**src/rtl/cmsdk_ahb_cmd_master.sv**
```systemverilog
// Command-driven AHB-Lite initiator: one NONSEQ transfer per valid/ready command,
// with read data, status and wait-state count returned on a valid/ready response port.
module cmsdk_ahb_cmd_master #(
  parameter int unsigned WAITW = 8
) (
  input  logic             HCLK,
  input  logic             HRESETn,
  input  logic             cmd_valid,
  output logic             cmd_ready,
  input  logic             cmd_write,
  input  logic [31:0]      cmd_addr,
  input  logic [1:0]       cmd_size,
  input  logic [31:0]      cmd_wdata,
  output logic             rsp_valid,
  input  logic             rsp_ready,
  output logic [31:0]      rsp_rdata,
  output logic [1:0]       rsp_err,
  output logic [WAITW-1:0] rsp_waits,
  output logic [31:0]      HADDR,
  output logic [1:0]       HTRANS,
  output logic [2:0]       HSIZE,
  output logic             HWRITE,
  output logic [31:0]      HWDATA,
  output logic [3:0]       HPROT,
  input  logic             HREADY,
  input  logic [31:0]      HRDATA,
  input  logic             HRESP
);

  typedef enum logic [1:0] {
    S_IDLE,
    S_ADDR,
    S_DATA,
    S_RESP
  } state_t;

  state_t           r_state;
  state_t           w_next;

  logic [31:0]      r_haddr;
  logic [1:0]       r_hsize;
  logic             r_hwrite;
  logic [31:0]      r_wdata;
  logic [31:0]      r_hwdata;
  logic [31:0]      r_rdata;
  logic [1:0]       r_err;
  logic [WAITW-1:0] r_waits;

  logic             w_accept;
  logic             w_illegal;
  logic             w_addr_done;
  logic             w_data_done;
  logic             w_rsp_done;

  assign w_accept    = (r_state == S_IDLE) && cmd_valid;
  assign w_addr_done = (r_state == S_ADDR) && HREADY;
  assign w_data_done = (r_state == S_DATA) && HREADY;
  assign w_rsp_done  = (r_state == S_RESP) && rsp_ready;

  // Illegal sizes and misaligned accesses are answered locally, never reaching the bus.
  assign w_illegal = (cmd_size == 2'b11) ||
                     ((cmd_size == 2'b01) && cmd_addr[0]) ||
                     ((cmd_size == 2'b10) && (cmd_addr[1:0] != 2'b00));

  always_ff @(posedge HCLK or negedge HRESETn) begin
    if (!HRESETn) begin
      r_state <= S_IDLE;
    end else begin
      r_state <= w_next;
    end
  end

  always_comb begin
    w_next = r_state;
    case (r_state)
      S_IDLE: begin
        if (w_accept) begin
          w_next = w_illegal ? S_RESP : S_ADDR;
        end
      end
      S_ADDR: begin
        if (w_addr_done) begin
          w_next = S_DATA;
        end
      end
      S_DATA: begin
        if (w_data_done) begin
          w_next = S_RESP;
        end
      end
      S_RESP: begin
        if (w_rsp_done) begin
          w_next = S_IDLE;
        end
      end
      default: w_next = S_IDLE;
    endcase
  end

  always_ff @(posedge HCLK or negedge HRESETn) begin
    if (!HRESETn) begin
      r_haddr  <= '0;
      r_hsize  <= '0;
      r_hwrite <= 1'b0;
      r_wdata  <= '0;
      r_hwdata <= '0;
      r_rdata  <= '0;
      r_err    <= '0;
      r_waits  <= '0;
    end else begin
      if (w_accept) begin
        r_wdata <= cmd_wdata;
        r_rdata <= '0;
        r_waits <= '0;
        if (w_illegal) begin
          r_err <= 2'b10;
        end else begin
          r_err    <= 2'b00;
          r_haddr  <= cmd_addr;
          r_hsize  <= cmd_size;
          r_hwrite <= cmd_write;
        end
      end

      // Write data is presented for the data phase and then held until the next write.
      if (w_addr_done && r_hwrite) begin
        r_hwdata <= r_wdata;
      end

      if (r_state == S_DATA) begin
        if (!HREADY) begin
          if (r_waits != '1) begin
            r_waits <= r_waits + 1'b1;
          end
        end else begin
          if (!r_hwrite) begin
            r_rdata <= HRDATA;
          end
          r_err <= HRESP ? 2'b01 : 2'b00;
        end
      end
    end
  end

  assign cmd_ready = (r_state == S_IDLE);
  assign rsp_valid = (r_state == S_RESP);
  assign rsp_rdata = r_rdata;
  assign rsp_err   = r_err;
  assign rsp_waits = r_waits;

  assign HTRANS = (r_state == S_ADDR) ? 2'b10 : 2'b00;
  assign HADDR  = r_haddr;
  assign HSIZE  = {1'b0, r_hsize};
  assign HWRITE = r_hwrite;
  assign HWDATA = r_hwdata;
  assign HPROT  = 4'b0011;

endmodule

```
**config.mk**
```make
export PLATFORM = asap7
export DESIGN_NAME = cmsdk_ahb_cmd_master
export DESIGN_NICKNAME = d
export VERILOG_FILES = /design/src/rtl/cmsdk_ahb_cmd_master.sv
export SDC_FILE = /design/constraint.sdc
export NUM_CORES = 1
export LEC_CHECK = 0
export BUFFER_PORTS_ARGS = -buffer_cell BUFx2_ASAP7_75t_R
export CORE_MARGIN = 1.2
export CORE_UTILIZATION = 53
export CORNER = WC
export CTS_CLUSTER_SIZE = 25
export DETAILED_ROUTE_END_ITERATION = 8
export PLACE_DENSITY_LB_ADDON = 0.1
export SLEW_MARGIN = 5
export SYNTH_ARGS = -nofsm -noshare
export SYNTH_HDL_FRONTEND = slang
export SYNTH_SLANG_ARGS = --single-unit
export TNS_END_PERCENT = 10
```
**constraint.sdc**
```tcl
# times in ps, capacitances in fF
create_clock -name HCLK -period 480 [get_ports HCLK]
set_input_delay 0 -clock HCLK [delete_from_list [all_inputs] [get_ports HCLK]]
set_output_delay 0 -clock HCLK [all_outputs]
set_load 0.5 [all_outputs]
```
== After elaboration in Yosys (flattened, before gate mapping) ==
Cells that the tools add are included.

* Register bits after elaboration: 143
* Input bits: 105
* Output and inout bits: 118
* Logic and storage cells: 55

* $add $sub $neg: 1
* Equal/unequal tests: 11
* Mux-type cells: 20
* Bitwise gates (word level): 1
* Reductions and logical operators: 13

{| class="wikitable"
|+ Operators by type and width
! kind !! count
|-
| 2-to-1 mux 32 bit || 4
|-
| 2-to-1 mux 8 bit || 4
|-
| 2-to-1 mux 2 bit || 10
|-
| adder 8 x 1 -> 8 bit (second input constant) || 1
|-
| == test 2 bit (second input constant) || 4
|-
| inequality test 8 bit (second input constant) || 1
|-
| one-hot mux 2 bit (4 select lines) || 1
|-
| logical AND 1 bit || 7
|-
| == test 2 x 1 -> 1 bit (second input constant) || 2
|-
| inequality test 2 x 1 -> 1 bit (second input constant) || 2
|-
| inequality test 2 bit (second input constant) || 2
|-
| AND reduction 4 bit || 1
|-
| logical NOT 2 bit || 1
|-
| logical OR 1 bit || 2
|-
| AND reduction 2 bit || 1
|-
| nonzero test 2 bit || 1
|-
| 2-to-1 mux 1 bit || 1
|-
| NOT 1 bit || 1
|}

== Longest topological paths before layout ==
* Depth after elaboration: 8
* Mapped depth: 6
* Depth with buffers taken out: 4

== Worst setup path after synthesis ==
OpenSTA, ideal clock, no wires.

* Path kind: flip-flop to flip-flop
* Start point: reg r_waits[0], in the netlist rsp_waits[0]
* End point: reg r_waits[2], in the netlist rsp_waits[2]
* Library setup time: 35.1 ps
* Arrival time: 366.8 ps
* Setup slack: 78.2 ps
* Cell stages (with the launch flop): 5
* Buffers on the path: 0
* Clock period less this slack: 401.8 ps
* Cell sequence: DFFASRHQNx1 OR5x1 OR4x2 NAND3x1 AND3x2

* Longest elaborated chain between the ends: 4
* Elaborated cells between the ends (all ways): 5

{| class="wikitable"
|+ RTL lines
! what !! RTL line !! RTL
|-
| start, declared || 47 || <nowiki>logic [WAITW-1:0] r_waits;</nowiki>
|-
| start signal, assigned || 133 || <nowiki>r_waits <= r_waits + 1'b1;</nowiki>
|-
| adder 8 x 1 -> 8 bit or inequality test 8 bit (tied branches) || 133, 132 ||
|-
| 2-to-1 mux 8 bit * || 132 || <nowiki>if (r_waits != '1) begin</nowiki>
|-
| 2-to-1 mux 8 bit * || 131 || <nowiki>if (!HREADY) begin</nowiki>
|-
| 2-to-1 mux 8 bit * || 130 || <nowiki>if (r_state == S_DATA) begin</nowiki>
|}

Every way passes the cells marked *; elsewhere a longest branch is shown, timed or not.
A chain may end at the register's enable or synchronous reset.

== Worst setup path after layout ==
* Start point: reg r_state[0]
* End point: reg r_rdata[22], in the netlist rsp_rdata[22]

* Longest elaborated chain between the ends: 6
* Elaborated cells between the ends (all ways): 7

{| class="wikitable"
|+ RTL lines
! what !! RTL line !! RTL
|-
| start, declared || 37 || <nowiki>state_t r_state;</nowiki>
|-
| start signal, assigned || 69 || <nowiki>r_state <= w_next;</nowiki>
|-
| logical NOT 2 bit || 55 || <nowiki>assign w_accept = (r_state == S_IDLE) && cmd_valid;</nowiki>
|-
| logical AND 1 bit || 55 ||
|-
| 2-to-1 mux 32 bit || 111 || <nowiki>if (w_accept) begin</nowiki>
|-
| 2-to-1 mux 32 bit || 136 || <nowiki>if (!r_hwrite) begin</nowiki>
|-
| 2-to-1 mux 32 bit || 131 ||
|-
| 2-to-1 mux 32 bit * || 130 ||
|-
| end signal, assigned || 107 || <nowiki>r_rdata <= '0;</nowiki>
|-
| end signal, assigned || 113 || <nowiki>r_rdata <= '0;</nowiki>
|-
| end signal, assigned || 137 || <nowiki>r_rdata <= HRDATA;</nowiki>
|-
| end, declared || 45 || <nowiki>logic [31:0] r_rdata;</nowiki>
|}

Marked as above.

==> results.py <==
metrics = {
    "job": {
        "maxCapViolations": 0,
    },
    "synthesis": {
        "yosys_warnings": 1,
        "netlist_area_um2": 92.4,
        "synth_top_cell_by_area": "DFFASRHQNx1",
        "ys_ff_latch": 143,
        "synth_cells": 620,
        "synthFlopType": "DFFASRHQNx1",
        "synthArstFlopShare_pct": 100,
        "ys_top_cells_by_area": "DFFASRHQNx1 (59%), OA21x2 (7.6%), AO21x1 (6.8%)",
        "synth_cell_types": 26,
        "syn_area_per_cell_um2": 0.149,
        "synth_seq_area_share_pct": 58.7,
        "synthDominantCellAreaShare_pct": 58.7,
    },
    "setup_path": {
        "endpoint_kind": "flip-flop",
        "cp_slowest_cell": "DFFASRHQNx1",
        "rr_worst_depth": 6,
        "worstSetupPathType": "reg2reg",
        "cp_data_arrival_time_ps": 566,
        "max_stage_delay_ps": 113,
        "r2r-start": "r_state[0]$_DFFE_PN0P_",
        "crit_fanout": 22,
        "critical_path.startpoint_type": "flip-flop",
        "crit_family": "buffers and inverters",
        "reg2reg_slack_ps": 6,
        "path_cells": "INVx1 > OR4x1 > BUFx6f > AND3x1 > AO21x1 > BUFx2",
        "r2r-end": "rsp_rdata[22]$_DFF_PN0_",
        "cp_data_required_time_ps": 572,
        "path_buf_inv": 3,
    },
    "floorplan": {
        "die_w_um": 15.6,
        "die-area_um2": 243,
        "fp.coreArea_um2": 170,
        "start_util_pct": 54.3,
        "io-pin-count": 223,
        "num_rows": 48,
        "fp.dieH_um": 15.6,
    },
    "outcome": {
        "status": "finished clean",
    },
    "power": {
        "ir_drop_mv": 3.76,
        "cell_internal_pwr_mw": 1.02,
        "combPwrFrac_pct": 45.7,
        "p_total_mw": 1.51,
        "power.share.clock_pct": 18.1,
        "p_switching_mw": 0.489,
        "p_leak_nw": 1550,
        "switching_share_pct": 32.4,
        "seq_power_share_pct": 36.1,
        "powerDensity_nw_per_um2": 9970,
    },
    "timing": {
        "min_period_over_period_pct": 98.8,
        "maxSlewViolCount": 0,
        "max_freq_mhz": 2110,
        "finalSetupViolations": 0,
        "fin_tns_setup_ps": 0,
        "worst_pin_slew_ps": 207,
        "relSlewSlack_pct": 35.2,
        "hold_viol": 0,
        "clock_skew_ps": 7.33,
        "layout_min_cycle_time_ps": 474,
    },
    "final_layout": {
        "area_growth_pct": 63.9,
        "drive_above_1_share_pct": 54.4,
        "diodes": 0,
        "final_util_pct": 89.0,
        "layout_commonest_cell": "BUFx2",
        "final_cell_mix": "BUFx2 (637), TIEHIx1 (145), DFFASRHQNx1 (143)",
        "fin_nets": 1493,
    },
    "drt": {
        "first_pass_iters": 4,
        "via_per_inst": 6.51,
        "wirelength_um": 3200,
        "drtIter0Drc": 223,
        "num_vias": 9741,
        "wire_per_inst_um": 2.14,
        "ant_nets": 0,
        "route.detailed.drc": 0,
    },
    "global_routing": {
        "grt_pass1_vias": 7719,
        "grt_pass1_wl_um": 3780,
        "grt_max_degree": 85,
        "grt_usage_pct": 12.0,
        "overflow": 0,
    },
    "place": {
        "gp_congestion": 0.570,
        "numPortBuffers": 216,
        "dpl.hpwl_um": 1480,
    },
    "worst_hold_path": {
        "hp-class": "in2async",
    },
    "clock_tree": {
        "cts_tree": "done",
        "insertion_delay_ps": 125,
        "cts_sinks": 143,
        "htree_levels": 4,
        "clk_path_buf_depth": 2,
        "numCtsBuffers": 17,
        "cts_setup_buffers": 0,
        "root_buffer": "BUFx4",
        "clk_pin_slew_ps": 23,
    },
}
[synthesized netlist by cell type, types with 2 or more instances]
cell type    number
DFFASRHQNx1     143
INVx1           113
AO21x1           72
NAND2x1          70
OA21x2           69
AND3x1           40
BUFx2            38
NOR2x1           35
OR3x1             6
AND2x2            5
OA211x2           5
BUFx3             4
AND4x1            3
AOI211x1          2
AOI21x1           2
NAND3x1           2
OR4x2             2
[worst register-to-register path: cells and delay by family (launching register included)]
family	cells	stage delay, ps
AND/OR/NAND/NOR	2	141
AO/OA/AOI/OAI	1	31
flip-flops	1	113
buffers and inverters	3	157
[sequential cells by signal, summed over array words and instances, names as in the netlist]
register	flops
rsp_waits	8
r_hsize	2
r_state	2
r_wdata	32
HADDR	32
HWRITE	1
HWDATA	32
rsp_err	2
rsp_rdata	32
[per-stage QoR]
step | hold slack, ps | cells | setup WS, ps | area, µm²
after floorplan | -28.2 | 767 | 78.2 | 98.8
after global placement | 36.1 | 1050 | 69.2 | 116
after detailed placement | 34.1 | 1050 | 60.2 | 116
after CTS | -92.4 | 1300 | 28.9 | 137
after global routing | 3.91 | 1497 | -2.92 | 151
final | 8.15 | 1497 | 5.82 | 151
[worst max-delay path by stage]
stage / startpoint / endpoint / slack, ps / cells after the start
CTS: r_state[1]$_DFFE_PN0P_ / rsp_rdata[6]$_DFF_PN0_ / 29 / 5
global route: r_state[0]$_DFFE_PN0P_ / rsp_rdata[22]$_DFF_PN0_ / -3 / 6
floorplan: rsp_waits[0]$_DFF_PN0_ / rsp_waits[2]$_DFF_PN0_ / 78 / 4
detailed placement: r_state[1]$_DFFE_PN0P_ / rsp_rdata[13]$_DFF_PN0_ / 60 / 4
global placement: r_state[1]$_DFFE_PN0P_ / rsp_rdata[20]$_DFF_PN0_ / 69 / 4
finish: r_state[0]$_DFFE_PN0P_ / rsp_rdata[22]$_DFF_PN0_ / 6 / 6
[cell families (layout without fill, tap and decap cells)]
kind of cell	after synthesis	count (layout)	share of synthesized area [%]
AND/OR/NAND/NOR	167	167	16.4
buffers and inverters	155	789	8.73
AO/OA/AOI/OAI	153	153	16.1
flip-flops	143	143	58.7
other	2	149	0.0947
[final cells by class]
type                            instances  area [µm²]
Tie cell                              149        6.52
Fill cell                             559        18.6
Tap cell                               96        2.80
Clock buffer                           26        4.75
Inverter                              113        4.94
Timing Repair Buffer                  644        47.6
Sequential cell                       143        54.2
Multi-Input combinational cell        320        30.1
Clock inverter                          6       0.525
[routing by layer]
layer	GRT usage, %	routed length [µm]	vias up
M7	0	0	-
M6	0	0	0
M5	4.91	176	0
M4	5.37	475	216
M3	25.7	1710	1173
M2	23.0	838	5022
M1	-	-	3330
[power by group through the flow]
stage                     registers, mW  clock network, mW  logic (mW)
after global routing              0.550              0.282       0.719
final                             0.546              0.274       0.691
after floorplan                   0.531                  0       0.354
after detailed placement          0.540                  0       0.511
after global placement            0.538                  0       0.503
after CTS                         0.536              0.270       0.602
[what timing repair did]
item                                    4_1_cts  5_1_grt
endpoints found under the setup margin        0        2
hold endpoints to repair                    197      106
hold buffers                                218      197
Power figures use the tool's default switching activity.
